<file path="src/rtl/cnn_mem_loader.sv">
// Streams 16-bit words from io into consecutive CNNmemory addresses from a programmable base.
// Optional running checksum of accepted words when CNN_LOAD_CHECKSUM_EN is defined.
module cnn_mem_loader #(
    parameter int DATA_W = 16,
    parameter int ADDR_W = 16,
    parameter int DEPTH  = 50704
) (
    input  logic              clk,
    input  logic              rst_n,
    input  logic              start,
    input  logic              abort,
    input  logic [ADDR_W-1:0] base_addr,
    input  logic [ADDR_W-1:0] word_count,
    input  logic [DATA_W-1:0] in_data,
    input  logic              in_valid,
    output logic              in_ready,
    output logic [ADDR_W-1:0] mem_address,
    output logic [DATA_W-1:0] mem_data_in,
    output logic              mem_we,
    output logic              busy,
    output logic              done,
`ifdef CNN_LOAD_CHECKSUM_EN
    output logic [DATA_W-1:0] checksum,
`endif
    output logic              err
);

    typedef enum logic [1:0] {IDLE, LOAD, FIN} state_t;

    localparam logic [ADDR_W:0] DEPTH_L = (ADDR_W+1)'(DEPTH);

    state_t            state_q, state_d;
    logic [ADDR_W-1:0] base_q, base_d;
    logic [ADDR_W-1:0] count_q, count_d;
    logic [ADDR_W-1:0] idx_q, idx_d;
    logic [ADDR_W-1:0] addr_q, addr_d;
    logic [DATA_W-1:0] data_q, data_d;
    logic              we_q, we_d;
    logic              err_q, err_d;
    logic [DATA_W-1:0] sum_q, sum_d;
    logic              accept;

    // Sum is widened by one bit so a base near the top of the address space cannot wrap.
    function automatic logic range_ok(input logic [ADDR_W-1:0] b, input logic [ADDR_W-1:0] c);
        logic [ADDR_W:0] s;
        s = {1'b0, b} + {1'b0, c};
        return (s <= DEPTH_L);
    endfunction

    assign in_ready    = (state_q == LOAD) && !abort;
    assign accept      = in_valid && in_ready;
    assign busy        = (state_q == LOAD);
    assign done        = (state_q == FIN);
    assign mem_we      = we_q;
    assign mem_address = addr_q;
    assign mem_data_in = data_q;
    assign err         = err_q;
`ifdef CNN_LOAD_CHECKSUM_EN
    assign checksum    = sum_q;
`endif

    always_comb begin
        state_d = state_q;
        base_d  = base_q;
        count_d = count_q;
        idx_d   = idx_q;
        addr_d  = addr_q;
        data_d  = data_q;
        we_d    = 1'b0;
        err_d   = err_q;
        sum_d   = sum_q;
        case (state_q)
            IDLE: begin
                if (start && !abort) begin
                    base_d  = base_addr;
                    count_d = word_count;
                    idx_d   = '0;
                    if (!range_ok(base_addr, word_count)) begin
                        err_d   = 1'b1;
                        state_d = FIN;
                    end else if (word_count == '0) begin
                        err_d   = 1'b0;
                        state_d = FIN;
                    end else begin
                        err_d   = 1'b0;
                        sum_d   = '0;
                        state_d = LOAD;
                    end
                end
            end
            LOAD: begin
                if (abort) begin
                    state_d = IDLE;
                end else if (accept) begin
                    we_d   = 1'b1;
                    addr_d = base_q + idx_q;
                    data_d = in_data;
                    idx_d  = idx_q + ADDR_W'(1);
                    sum_d  = sum_q + in_data;
                    if (idx_q + ADDR_W'(1) == count_q) state_d = FIN;
                end
            end
            FIN:     state_d = IDLE;
            default: state_d = IDLE;
        endcase
    end

    always_ff @(posedge clk or negedge rst_n) begin
        if (!rst_n) begin
            state_q <= IDLE;
            base_q  <= '0;
            count_q <= '0;
            idx_q   <= '0;
            addr_q  <= '0;
            data_q  <= '0;
            we_q    <= 1'b0;
            err_q   <= 1'b0;
            sum_q   <= '0;
        end else begin
            state_q <= state_d;
            base_q  <= base_d;
            count_q <= count_d;
            idx_q   <= idx_d;
            addr_q  <= addr_d;
            data_q  <= data_d;
            we_q    <= we_d;
            err_q   <= err_d;
            sum_q   <= sum_d;
        end
    end

endmodule

</file>
<file path="config.mk">
export PLATFORM = asap7
export DESIGN_NAME = cnn_mem_loader
export DESIGN_NICKNAME = d
export VERILOG_FILES = /design/src/rtl/cnn_mem_loader.sv
export SDC_FILE = /design/constraint.sdc
export NUM_CORES = 1
export LEC_CHECK = 0
export BUFFER_PORTS_ARGS = -buffer_cell BUFx2_ASAP7_75t_R
export CAP_MARGIN = 20
export CORE_ASPECT_RATIO = 1.25
export CORE_MARGIN = 1
export CORE_UTILIZATION = 58
export CORNER = TC
export DETAILED_ROUTE_END_ITERATION = 10
export PLACE_DENSITY = 0.81
export SYNTH_ARGS = -nofsm -noshare
export SYNTH_HDL_FRONTEND = slang
export SYNTH_SLANG_ARGS = --single-unit
</file>
<file path="constraint.sdc">
# times in ps, capacitances in fF
create_clock -name clk -period 820 [get_ports clk]
set_input_delay 82 -clock clk [delete_from_list [all_inputs] [get_ports clk]]
set_output_delay 82 -clock clk [all_outputs]
set_load 0.5 [all_outputs]
</file>
Word-level counts from Yosys, hierarchy flattened
Index checks and enable logic that the tools add are counted.
- $add $sub $neg: 3
- $lt $le $gt $ge: 1
- eq/ne operators: 8
- mux-type cells: 15
- bitwise gates (word level): 1
- reductions and logical operators: 11
- operator list (cell ; count):
    16-bit 2-to-1 mux ; 3
    16-bit one-hot mux with 2 select lines ; 1
    16-bit by 16-bit adder with 17-bit output ; 1
    17-bit by 16-bit <= comparator with 1-bit output (second input constant) ; 1
    16-bit by 1-bit adder with 16-bit output (second input constant) ; 1
    16-bit adder ; 1
    16-bit equality test ; 1
    16-bit zero test ; 1
    2-bit 2-to-1 mux ; 6
    3-bit by 2-bit != test with 1-bit output (second input constant) ; 2
    3-bit AND reduction ; 2
    1-bit 2-to-1 mux ; 4
    2-bit != test (second input constant) ; 2
    2-bit one-hot mux with 2 select lines ; 1
    4-bit AND reduction ; 1
    1-bit logical AND ; 3
    2-bit by 1-bit equality test with 1-bit output (second input constant) ; 1
    2-bit equality test (second input constant) ; 1
    2-bit zero test ; 1
    2-bit by 1-bit != test with 1-bit output (second input constant) ; 1
    2-bit AND reduction ; 1
    2-bit nonzero test ; 1
    1-bit zero test ; 1
    1-bit NOT ; 1
- register bits: 84
- input bits: 53
- output and inout bits: 37
- word-level logic and storage cells: 47

Longest topological paths before layout
Gate-level depths: netlist of the first run.
- depth in word-level cells: 6
- gate-level depth with buffers: 16
- gate-level depth less buffers: 15

Worst setup path after synthesis of the first run
No wires, ideal clock.
- kind: reg-to-reg
- start point: reg idx_q[1]
- end point: reg addr_q[14] (netlist: mem_address[14])
- setup time: 8.4 ps
- data arrival time: 464.0 ps
- required time: 811.6 ps
- slack: 347.6 ps
- stages on the path, launching flop included: 16
- buffers on the path: 0
- period minus slack after synthesis: 472.4 ps
- cell sequence: DFFASRHQNx1 -> INVx1 -> FAx1 -> INVx1 -> FAx1 -> INVx1 -> FAx1 -> MAJx2 -> OA221x2 -> OR3x1 -> OA222x2 -> AOI22x1 -> AO221x1 -> AND2x2 -> XNOR2x2 -> OA21x2
- word-level cells in the longest chain between the ends: 1
- ends and longest elaborated chain (item ; line ; source):
    start, declared ; 35 ; logic [ADDR_W-1:0] idx_q, idx_d;
    start signal, assigned ; 123 ; idx_q <= idx_d;
    16-bit adder ; 96 ; addr_d = base_q + idx_q;
    end signal, assigned ; 124 ; addr_q <= addr_d;
    end, declared ; 36 ; logic [ADDR_W-1:0] addr_q, addr_d;
Every way passes these cells.
A chain may end at the register's enable or synchronous reset.

Final worst setup path of the first run
- start point: reg idx_q[0]
- end point: reg addr_q[14] (netlist: mem_address[14])
The elaborated chain is that of the path after synthesis.

==> results.ini, run 1 <==
[status]
run_status=complete, no violations

[timing]
share_of_the_clock_period_used_by_the_worst_path_after_layout_pct=63.3
slew_headroom_pct=22.6
final.setup_skew_ps=4.54
grt_setup_unrepaired=false
period_needed_ps=519
worstMarginPinSlew_ps=248
hold_viol_final=0
final-max-slew-violation-count=0
worst_hold_slack_ps=39.1
finalSetupViolations=0
fmaxAchievable_mhz=1930
setup-tns-final_ps=0

[floorplan]
rows=50
dieArea_sq_um=206
start_util_pct=59.6
core_area_sq_um=148
die_width_um=13.0
chipHeight_um=15.8
io-pin-count=90

[final_layout]
ff_latch_area_sq_um=31.8
diodes=0
final_layout_net_count=847
instances_no_fill=896
final_layout_size_suffix_gt1_share_pct=37.6
multi_input_area_sq_um=50.7
fill_cells=774
area_delta_synth_final_pct=13.7

[setup_path]
worstRegToRegCells=15
crit_fanout=10
critical_path.most_common_cell=FAx1_ASAP7_75t_R
worst-endpoint-required_ps=867
startpoint_type=flop
kind_of_critical_path=flop to flop
critical_path.slowest_cell=DFFASRHQNx1_ASAP7_75t_R
setup.worst_path.end_class=flop
critical_path.top_delay_family=compound AO/OA/AOI/OAI gates
worst-path-stages=15
crit_path_cell_trace=NOR2x1 > FAx1 > INVx1 > FAx1 > INVx1 > FAx1 > MAJx2 > OA221x2 > OA21x2 > OA222x2 > AOI22x1 > AO221x1 > AND2x2 > XNOR2x2 > OA21x2
critical_path_max_stage_delay_ps=95
crit_arrival_ps=566
critical_path.n_buffers_inverters=2

[routing]
route.layer.m2.wl_um=544
detail_route.vias_per_cell=6.91
route.m3.wl_um=860
detailedRoute.firstIterationViolations=144
totalWireLength_mm=1.61
firstDrtPassIters=4
detailroute.wirelength.m4_um=133
vias=6191
drt_drc_violations_left=0
route.antenna.remaining_nets=0
route.detailed.wl_per_inst_um=1.80

[yosys]
synth_seq_area_share_pct=36.1
async_reset_ff_share_pct=100
postSynthRegisterBits=84
ys_types=39
synthCells=642
syn_area_per_cell_sq_um=0.137
yosys_most_used_dff=DFFASRHQNx1_ASAP7_75t_R
ys.warnings.count=1
synth_area_sq_um=88.2

[clock_tree]
tritoncts.num_buffers=9
post-cts-setup-buffers=0
clockRootBuffer=BUFx4_ASAP7_75t_R
clkSinkCount=84
clkLatencyLatePin_ps=65
post_cts_hold_buffer_count=0
post_cts_resized=0
clock_tree.buffer_depth=2
cts_tree=built
clock_tree.htree_level_count=3
cts.clk_slew.worst_paths_ps=27

[power]
pwr_density_cell_mw_per_mm2=5370
vdd.ir_drop.worst_uv=2620
power_leakage_nw=67.3

[grt]
first_global_vias=5832
grt_first_pass_wirelength_mm=2.66
globalRouteTotalUtil_pct=9.78
globalRouteOverflowTotal=0
largest_net_degree_at_the_start_of_global_routing=72

[place]
dpl.hpwl_mm=1.24
port-buffer-count=89
number_of_cells_after_detailed_placement=880
place_congestion=0.561

[hold_path]
hold_class=input port to flop
holdPathStages=2

[flow_run]
maxCapViolCount=0

layout make-up:
cell class                      instances  share of cell area [%]
Clock buffer                           11                    1.16
Clock inverter                          5                   0.436
Inverter                               61                    2.66
Multi-Input combinational cell        457                    50.5
Sequential cell                        84                    31.7
Tap cell                              100                    2.91
Tie cell                               84                    3.66
Timing Repair Buffer                   94                    6.90
through the flow:
step	util, %	total power, W	setup slack (ps)	cell area [sq um]
after detailed placement	66.7	0.000471	305	98.7
after global placement	66.7	0.000466	315	98.7
after CTS	67.8	0.000540	300	100
final	67.8	0.000539	301	100
after floorplan	-	0.000421	348	91.9
after global routing	67.8	0.000559	280	100
logic make-up after synthesis:
family	synth area share [%]
AOI/OAI and AO/OA	21.2
and+or+nand+nor	18.6
buffers and inverters	6.41
DFF	36.1
xor gates and xnor gates	14.6
adders and majority gates	3.07
other	0.0496
cell usage in the layout (no fill, tap or decap), types with 2 or more instances in the layout:
cell                     count
AO21x1_ASAP7_75t_R         101
BUFx2_ASAP7_75t_R           90
DFFASRHQNx1_ASAP7_75t_R     84
TIEHIx1_ASAP7_75t_R         84
INVx1_ASAP7_75t_R           61
NOR2x1_ASAP7_75t_R          46
XNOR2x2_ASAP7_75t_R         44
AND3x1_ASAP7_75t_R          34
XOR2x2_ASAP7_75t_R          33
AND2x2_ASAP7_75t_R          27
OA21x2_ASAP7_75t_R          26
OAI21x1_ASAP7_75t_R         17
MAJx2_ASAP7_75t_R           16
NAND2x1_ASAP7_75t_R         15
OR2x2_ASAP7_75t_R           15
OR3x1_ASAP7_75t_R           15
OA211x2_ASAP7_75t_R         12
BUFx4_ASAP7_75t_R            9
OR4x1_ASAP7_75t_R            7
AND4x1_ASAP7_75t_R           6
OR5x1_ASAP7_75t_R            5
BUFx3_ASAP7_75t_R            5
AOI21x1_ASAP7_75t_R          4
AO22x1_ASAP7_75t_R           4
AO221x1_ASAP7_75t_R          4
OA22x2_ASAP7_75t_R           4
XNOR2x1_ASAP7_75t_R          3
FAx1_ASAP7_75t_R             3
OA221x2_ASAP7_75t_R          2
AND5x2_ASAP7_75t_R           2
OA222x2_ASAP7_75t_R          2
OAI22x1_ASAP7_75t_R          2
INVx3_ASAP7_75t_R            2
INVx4_ASAP7_75t_R            2
cells in the mapped netlist (all sizes together), types with 15 or more instances:
master     count  area share (%)
AO21         101              10
DFFASRHQN     84              36
INV           61             3.0
NOR2          47             4.7
XNOR2         47             8.6
BUF           39             3.4
AND3          35             3.5
XOR2          33             6.0
AND2          27             2.7
OA21          26             3.0
OAI21         17             2.2
MAJ           16             2.4
OR3           16             1.6
NAND2         15             1.5
OR2           15             1.5
registers in the layout (all words and copies together), names as in the netlist:
| register | count |
|---|---|
| state_q | 2 |
| mem_data_in | 16 |
| mem_address | 16 |
| mem_we | 1 |
| idx_q | 16 |
| count_q | 16 |
| base_q | 16 |
| err | 1 |
final timing paths:
check / slack [ps] / from / end
worst max-delay path: 301 / idx_q[0]$_DFFE_PN0P_ / mem_address[14]$_DFFE_PN0P_
min in group asynchronous: 39 / rst_n / mem_we$_DFF_PN0_
worst max register to register: 301 / idx_q[0]$_DFFE_PN0P_ / mem_address[14]$_DFFE_PN0P_
max in group asynchronous: 649 / rst_n / idx_q[12]$_DFFE_PN0P_
worst min register to register: 69 / mem_data_in[11]$_DFFE_PN0P_ / mem_data_in[11]$_DFFE_PN0P_
worst min-delay path: 39 / base_addr[12] / base_q[12]$_DFFE_PN0P_
report_power, final:
part / leakage (nW) / internal, W / switching (W) / total (W)
clock: 1.89 / 0.0000281 / 0.0000429 / 0.0000710
combinational: 51.4 / 0.000158 / 0.0000993 / 0.000257
sequential: 13.9 / 0.000166 / 0.0000449 / 0.000211
total: 67.3 / 0.000352 / 0.000187 / 0.000539
worst reg2reg max path, delay by kind of cell (launching register included):
kind	cells	stage delay, ps
AOI/OAI and AO/OA	6	162
adders and majority gates	4	128
DFF	1	95
and+or+nand+nor	2	52
buffers and inverters	2	37
xor gates and xnor gates	1	28
routing by layer:
metal	track usage (%)	up-vias	part of all wire, %
M3	21.1	348	53
M2	20.9	3405	34
M1	-	2375	-
M7	0	-	0
M5	3.24	0	4.6
M4	2.48	63	8.2
M6	0	0	0
(Power assumes the default switching activity.)
==> inputs of run 2 (changes only) <==
==> constraint.sdc (replaced) <==
# times in ps, capacitances in fF
create_clock -name clk -period 510 [get_ports clk]
set_input_delay 51 -clock clk [delete_from_list [all_inputs] [get_ports clk]]
set_output_delay 51 -clock clk [all_outputs]
set_load 0.5 [all_outputs]
==> run 2 against run 1 <==
Against the previous run: global-route usage increased by 0.16 points; worst setup slack got worse by 280 ps; sequential power increased by 56%; critical path depth unchanged; hold slack got worse by 31 ps; maximum frequency increased by 6.9%; combinational power increased by 67%; core utilization increased by 0.75 points; clock skew decreased by 0.39 ps; routed wire length increased by 0.68%; first-iteration DRC count increased by 31%; final area increased by 1.1%; largest power group unchanged.
==> results.ini, run 2 (same netlist as run 1, synthesis figures left out) <==
[routing]
totalWireLength_mm=1.63  ; +0.68%
route.layer.m2.wl_um=542  ; -0.37%
route.antenna.remaining_nets=0  ; unchanged
detailroute.wirelength.m4_um=146  ; +9.8%
firstDrtPassIters=3  ; -1
route.detailed.wl_per_inst_um=1.79  ; -0.54%
detailedRoute.firstIterationViolations=188  ; +31%
drt_drc_violations_left=0  ; unchanged
route.m3.wl_um=872  ; +1.4%
vias=6231  ; +0.65%
detail_route.vias_per_cell=6.87  ; -0.57%

[setup_path]
rr_startpoint=base_q[0]$_DFFE_PN0P_
critical_path.slowest_cell=DFFASRHQNx1_ASAP7_75t_R
worst_r2r_endpoint=mem_address[14]$_DFFE_PN0P_
worst-endpoint-required_ps=557  ; -310 ps
setup.worst_path.end_class=flop
critical_path.most_common_cell=FAx1_ASAP7_75t_R
crit_fanout=3  ; -7
worstRegToRegCells=15  ; unchanged
kind_of_critical_path=flop to flop
startpoint_type=flop
ff2ff_setup_slack_ps=24  ; -277 ps
critical_path_max_stage_delay_ps=74  ; -22 ps
crit_path_cell_trace=NOR2x1 > FAx1 > INVx1 > FAx1 > INVx1 > FAx1 > MAJx2 > OA221x2 > OA21x2 > OA222x2 > AOI22x1 > AO221x1 > AND2x2 > XNOR2x2 > OA21x2
crit_arrival_ps=533  ; -33 ps

[power]
pwr_density_cell_mw_per_mm2=8640  ; +61%
switching_power_w=0.000302  ; +62%
vdd.ir_drop.worst_uv=4240  ; +62%
pwr-share-comb_pct=48.8  ; +1.1 points
internal-power_w=0.000574  ; +63%
clock_power_share_pct=13.6  ; +0.4 points
power_leakage_nw=69.5  ; +3.3%
sw_frac_of_total_pct=34.5  ; -0.19 points
seqPwrFrac_pct=37.6  ; -1.5 points

[clock_tree]
clock_tree.htree_level_count=3  ; unchanged
cts.clk_slew.worst_paths_ps=27  ; about the same
post_cts_hold_buffer_count=0  ; unchanged
clockRootBuffer=BUFx4_ASAP7_75t_R
cts_tree=built
clkLatencyLatePin_ps=64  ; about the same
post_cts_resized=0  ; unchanged
clock_tree.buffer_depth=2  ; unchanged
clkSinkCount=84  ; unchanged
tritoncts.num_buffers=9  ; unchanged
post-cts-setup-buffers=0  ; unchanged

[grt]
grt_first_pass_wirelength_mm=2.70  ; +1.5%
largest_net_degree_at_the_start_of_global_routing=49  ; -32%
first_global_vias=5924  ; +1.6%
globalRouteOverflowTotal=0  ; unchanged
globalRouteTotalUtil_pct=9.94  ; +0.16 points

[timing]
fmaxAchievable_mhz=2060  ; +6.9%
period_needed_ps=486  ; -33.3 ps
slew_headroom_pct=31.1  ; +8.5 points
setup_ws_ps=24.4  ; -277 ps
finalSetupViolations=0  ; unchanged
final-max-slew-violation-count=0  ; unchanged
worst_hold_slack_ps=7.96  ; -31.1 ps
share_of_the_clock_period_used_by_the_worst_path_after_layout_pct=95.2  ; +32 points
setup-tns-final_ps=0  ; unchanged
final.setup_skew_ps=4.15  ; -0.386 ps
worstMarginPinSlew_ps=220  ; -27.2 ps
hold_viol_final=0  ; unchanged
grt_setup_unrepaired=false

[place]
dpl.hpwl_mm=1.26  ; +1.9%
port-buffer-count=89  ; unchanged
dpl_worst_slack_ps=28.3  ; -277 ps
number_of_cells_after_detailed_placement=891  ; +1.3%
place_congestion=0.590  ; +5.2%

[final_layout]
final_core_util_pct=68.5  ; +0.75 points
mostFrequentLayoutCells=AO21x1_ASAP7_75t_R (101), BUFx2_ASAP7_75t_R (89), DFFASRHQNx1_ASAP7_75t_R (84), TIEHIx1_ASAP7_75t_R (84), INVx1_ASAP7_75t_R (61)
area_delta_synth_final_pct=15.0
final_layout_size_suffix_gt1_share_pct=38.4  ; +0.85 points
commonest_non_fill_non_tap_cell_in_the_layout=AO21x1_ASAP7_75t_R
final_layout_net_count=858  ; +1.3%
fill_cells=759  ; -1.9%
diodes=0  ; unchanged
instances_no_fill=907  ; +1.2%

[flow_run]
maxCapViolCount=0  ; unchanged

[hold_path]
hp-start=base_addr[11]
holdPathStages=2  ; unchanged
hold_class=input port to flop
min_delay_worst_endpoint=base_q[11]$_DFFE_PN0P_

[floorplan]
die_width_um=13.0  ; unchanged
chipHeight_um=15.8  ; unchanged
rows=50  ; unchanged
start_util_pct=59.6  ; unchanged
io-pin-count=90  ; unchanged
dieArea_sq_um=206  ; unchanged
core_area_sq_um=148  ; unchanged

[status]
run_status=complete, no violations

-- run 2: cell types whose count changed in the layout (fill, tap and decap cells not counted) --
cell and delta:
INVx5_ASAP7_75t_R +1, BUFx3_ASAP7_75t_R +10, BUFx2_ASAP7_75t_R -1, BUFx8_ASAP7_75t_R +1, INVx6_ASAP7_75t_R -1, BUFx6f_ASAP7_75t_R +1
-- run 2: worst max-delay path: cells and delay by family, from the launching register on --
kind            cells  cell delay [ps]
fa+ha+maj           4              124
xor+xnor            1               28
simple gates        2               43
buf+inv             2               37
compound gates      6              161
flops               1               74
-- run 2: cell type report --
class                           count  area [sq um]  share of cell area, %
Clock buffer                       11          1.27                   1.25
Clock inverter                      5         0.423                  0.417
Inverter                           61          2.67                   2.63
Multi-Input combinational cell    457          50.7                   50.0
Sequential cell                    84          31.8                   31.4
Tap cell                          100          2.92                   2.87
Tie cell                           84          3.67                   3.62
Timing Repair Buffer              105          7.95                   7.83
-- run 2: metal layers --
layer  share of wire (%)  vias to the layer above  track usage [%]
M3                    54                      345             22.0
M2                    33                     3428             21.1
M1                     -                     2396                -
M7                     0                        -                0
M5                   4.0                        0             2.70
M4                   9.0                       62             2.44
M6                     0                        0                0
-- run 2: how the worst max path moves through the flow --
stage / from / to / slack (ps) / cells after the start
6_report: base_q[0]$_DFFE_PN0P_ / mem_address[14]$_DFFE_PN0P_ / 24 / 15
3_3_place_gp: base_q[0]$_DFFE_PN0P_ / mem_address[14]$_DFFE_PN0P_ / 39 / 15
2_1_floorplan: idx_q[1]$_DFFE_PN0P_ / mem_address[14]$_DFFE_PN0P_ / 38 / 15
4_1_cts: base_q[0]$_DFFE_PN0P_ / mem_address[14]$_DFFE_PN0P_ / 23 / 15
5_1_grt: base_q[0]$_DFFE_PN0P_ / mem_address[14]$_DFFE_PN0P_ / 9 / 15
3_5_place_dp: base_q[0]$_DFFE_PN0P_ / mem_address[14]$_DFFE_PN0P_ / 28 / 15
-- run 2: metrics by stage --
stage	instance area, sq um	power, W
6_report	101	0.000876
5_1_grt	101	0.000908
4_1_cts	101	0.000878
3_5_place_dp	99.7	0.000762
3_3_place_gp	99.7	0.000754
2_1_floorplan	91.9	0.000677
-- run 2: power groups by stage --
stage | logic, W | clock network, W | registers (W)
2_1_floorplan | 0.000368 | 0 | 0.000309
3_3_place_gp | 0.000422 | 0 | 0.000333
3_5_place_dp | 0.000428 | 0 | 0.000334
4_1_cts | 0.000430 | 0.000119 | 0.000329
5_1_grt | 0.000450 | 0.000125 | 0.000334
6_report | 0.000428 | 0.000119 | 0.000329
==> inputs of run 3 (changes only) <==
--- a/config.mk
+++ b/config.mk
@@ -5,6 +5,7 @@
 export SDC_FILE = /design/constraint.sdc
 export NUM_CORES = 1
 export LEC_CHECK = 0
+export ABC_AREA = 1
 export BUFFER_PORTS_ARGS = -buffer_cell BUFx2_ASAP7_75t_R
 export CAP_MARGIN = 20
 export CORE_ASPECT_RATIO = 1.25
@@ -12,6 +13,7 @@
 export CORE_UTILIZATION = 58
 export CORNER = TC
 export DETAILED_ROUTE_END_ITERATION = 10
+export GPL_ROUTABILITY_DRIVEN = 0
 export PLACE_DENSITY = 0.81
 export SYNTH_ARGS = -nofsm -noshare
 export SYNTH_HDL_FRONTEND = slang
==> run 3 against run 2 <==
Against the previous run: combinational power decreased by 4%; die area up 5.8%; via count up 1.3%; count of clock-buffer cells in the layout did not move; register-to-register slack gained 3 ps; critical path type unchanged; highest routed layer unchanged.
==> results.ini, run 3 <==
[final_layout]
final_layout_net_count=943  ; +9.9%
finalInstanceArea_sq_um=107  ; +5.4%
area_delta_synth_final_pct=13.6
diodes=0  ; unchanged
final_layout_size_suffix_gt1_share_pct=27.7  ; -11 points
commonest_non_fill_non_tap_cell_in_the_layout=INVx1_ASAP7_75t_R
mostFrequentLayoutCells=INVx1_ASAP7_75t_R (114), BUFx2_ASAP7_75t_R (91), NOR2x1_ASAP7_75t_R (90)

[yosys]
synth.top_cells.by_count=INVx1_ASAP7_75t_R (114), NOR2x1_ASAP7_75t_R (90), DFFASRHQNx1_ASAP7_75t_R (84), AO21x1_ASAP7_75t_R (75), NAND2x1_ASAP7_75t_R (61)
synth_area_sq_um=94.2  ; +6.7%
synth_most_common_cell=INVx1_ASAP7_75t_R
synthCells=731  ; +14%
synth_largest_type_area_fraction_pct=33.8  ; -2.3 points
synth_top_area_cell=DFFASRHQNx1_ASAP7_75t_R
syn_area_per_cell_sq_um=0.129  ; -6.3%
postSynthRegisterBits=84  ; unchanged
ys.warnings.count=1  ; unchanged
ys_types=36  ; -7.7%
post_synth_main_area_contributors=DFFASRHQNx1_ASAP7_75t_R (34%), NOR2x1_ASAP7_75t_R (8.4%), XOR2x2_ASAP7_75t_R (8.2%)
yosys_most_used_dff=DFFASRHQNx1_ASAP7_75t_R
synth_seq_area_share_pct=33.8  ; -2.3 points
async_reset_ff_share_pct=100  ; unchanged

[clock_tree]
cts_tree=built
clockRootBuffer=BUFx4_ASAP7_75t_R
clock_tree.buffer_depth=2  ; unchanged
post-cts-setup-buffers=0  ; unchanged
post_cts_hold_buffer_count=0  ; unchanged
clkLatencyLatePin_ps=66  ; about the same
clkSinkCount=84  ; unchanged
cts.clk_slew.worst_paths_ps=27  ; about the same
tritoncts.num_buffers=9  ; unchanged
clock_tree.htree_level_count=3  ; unchanged
post_cts_resized=0  ; unchanged

[power]
power_leakage_nw=71.5  ; +2.9%
pwr_density_cell_mw_per_mm2=8000  ; -7.4%
vdd.ir_drop.worst_uv=2200  ; -48%

[timing]
worstMarginPinSlew_ps=179  ; -41.9 ps
period_needed_ps=483  ; -2.61 ps
final.setup_skew_ps=5.81  ; +1.65 ps
slew_headroom_pct=44.2  ; +13 points
share_of_the_clock_period_used_by_the_worst_path_after_layout_pct=94.7  ; -0.51 points
finalSetupViolations=0  ; unchanged
grt_setup_unrepaired=false
setup-tns-final_ps=0  ; unchanged
fmaxAchievable_mhz=2070  ; +0.54%
final-max-slew-violation-count=0  ; unchanged
hold_viol_final=0  ; unchanged

[grt]
largest_net_degree_at_the_start_of_global_routing=85  ; +73%
use_m2_pct=20.6  ; -0.46 points
globalRouteOverflowTotal=0  ; unchanged
grt.m4_usage_pct=2.14  ; -0.30 points
grt_util_m3_pct=22.0  ; -0.043 points
globalRoute.busiestLayer=M3
globalRouteTotalUtil_pct=9.82  ; -0.12 points
grt_first_pass_wirelength_mm=2.79  ; +3.3%
first_global_vias=6091  ; +2.8%

[routing]
detailedRoute.firstIterationViolations=131  ; -30%
vias=6313  ; +1.3%
drt_drc_violations_left=0  ; unchanged
route.detailed.wl_per_inst_um=1.68  ; -6.1%
firstDrtPassIters=2  ; -1
route.antenna.remaining_nets=0  ; unchanged
totalWireLength_mm=1.68  ; +3.1%
detail_route.vias_per_cell=6.34  ; -7.7%

[setup_path]
worst-endpoint-required_ps=554  ; -4 ps
crit_arrival_ps=527  ; -6 ps
kind_of_critical_path=flop to flop
startpoint_type=flop
critical_path.slowest_cell=DFFASRHQNx1_ASAP7_75t_R
crit_path_cell_trace=NOR2x1 > FAx1 > INVx1 > FAx1 > INVx1 > FAx1 > INVx1 > NAND2x1 > AO21x1 > OA21x2 > NOR2x1 > OA21x2 > AOI21x1 > AND2x2 > OA21x2 > XOR2x2 > OAI21x1
critical_path_max_stage_delay_ps=74  ; about the same
setup.worst_path.end_class=flop
crit_fanout=3  ; unchanged

[floorplan]
chipHeight_um=16.2  ; +2.9%
rows=52  ; +4.0%
dieArea_sq_um=218  ; +5.8%
core_area_sq_um=159  ; +7.6%
io-pin-count=90  ; unchanged
start_util_pct=59.2  ; -0.47 points
die_width_um=13.4  ; +2.8%

[status]
run_status=complete, no violations

[flow_run]
maxCapViolCount=0  ; unchanged

[place]
port-buffer-count=89  ; unchanged
dpl.hpwl_mm=1.35  ; +6.8%
placedInstanceArea_sq_um=105  ; +5.7%

[hold_path]
hold_class=input port to asynchronous set/reset pin

==> run 3: cell count changes after synthesis, sizes merged, moves of 13 or more <==
cell,previous run,this run
AOI21,4,41
AO21,101,75
MAJ,16,2
NOR2,47,94
OAI21,17,30
AND3,35,20
NAND2,15,62
XNOR2,47,22
NAND3,0,13
INV,61,116
XOR2,33,50
==> run 3: cells by family (layout without fill, tap and decap cells) <==
kind of cell / after synthesis / after routing / share of synthesized area (%)
AO/OA/AOI/OAI: 179 / 179 / 19.9
XOR/XNOR: 72 / 72 / 12.3
adder cells (fa/ha/maj): 5 / 5 / 0.929
buffers and inverters: 150 / 228 / 8.25
AND/OR/NAND/NOR: 240 / 240 / 24.8
flip-flops: 84 / 84 / 33.8
other: 1 / 84 / 0.0464
==> run 3: worst max-delay path: cells and delay by family (launching register included) <==
family,cells,cell delay (ps)
simple gates,4,83
compound gates,6,132
xor+xnor,1,27
flops,1,74
buf+inv,3,59
fa+ha+maj,3,84
==> run 3: layout make-up <==
class                   count  area, sq um
well taps                 104         3.03
tie cells                  84         3.67
multi-input cells         496         54.5
clock inverters             5        0.452
repair buffers             96         7.22
fillers                   813         52.3
clock buffers              11         1.06
inverters                 116         5.15
flip-flops and latches     84         31.8
==> run 3: where the power goes <==
part / switching [W] / total, W / internal (W)
Sequential: 0.0000569 / 0.000335 / 0.000278
Clock: 0.0000693 / 0.000110 / 0.0000408
Combinational: 0.000196 / 0.000410 / 0.000214
Total: 0.000323 / 0.000856 / 0.000533
==> run 3: worst paths after layout <==
check / end / slack (ps) / cells past startpoint / from
max in group asynchronous: mem_address[11]$_DFFE_PN0P_ / 443 / 2 / rst_n
min in group clk: base_q[14]$_DFFE_PN0P_ / 5 / 2 / base_addr[14]
worst max-delay path: mem_address[14]$_DFFE_PN0P_ / 27 / 17 / base_q[0]$_DFFE_PN0P_
worst min register to register: mem_address[0]$_DFFE_PN0P_ / 57 / 1 / mem_address[0]$_DFFE_PN0P_
worst max register to register: mem_address[14]$_DFFE_PN0P_ / 27 / 17 / base_q[0]$_DFFE_PN0P_
worst min-delay path: mem_we$_DFF_PN0_ / 3 / 2 / rst_n
==> run 3: through the flow <==
stage / hold WS [ps] / cells / worst slack, ps / total power [W] / utilization (%)
after global placement: 56.5 / 980 / 46.3 / 0.000743 / 66.2
after detailed placement: 57.8 / 980 / 32.8 / 0.000751 / 66.2
after floorplan: 29.8 / 814 / 49.8 / 0.000666 / -
after CTS: 4.39 / 996 / 28.5 / 0.000859 / 67.2
final: 3.44 / 996 / 27.0 / 0.000856 / 67.2
after global routing: 1.37 / 996 / 6.69 / 0.000890 / 67.2
==> run 3: per-layer routing <==
metal | up-vias | routed length (um)
M5 | 0 | 46
M3 | 329 | 909
M6 | 0 | 0
M1 | 2524 | -
M2 | 3414 | 563
M4 | 46 | 155
M7 | - | 0
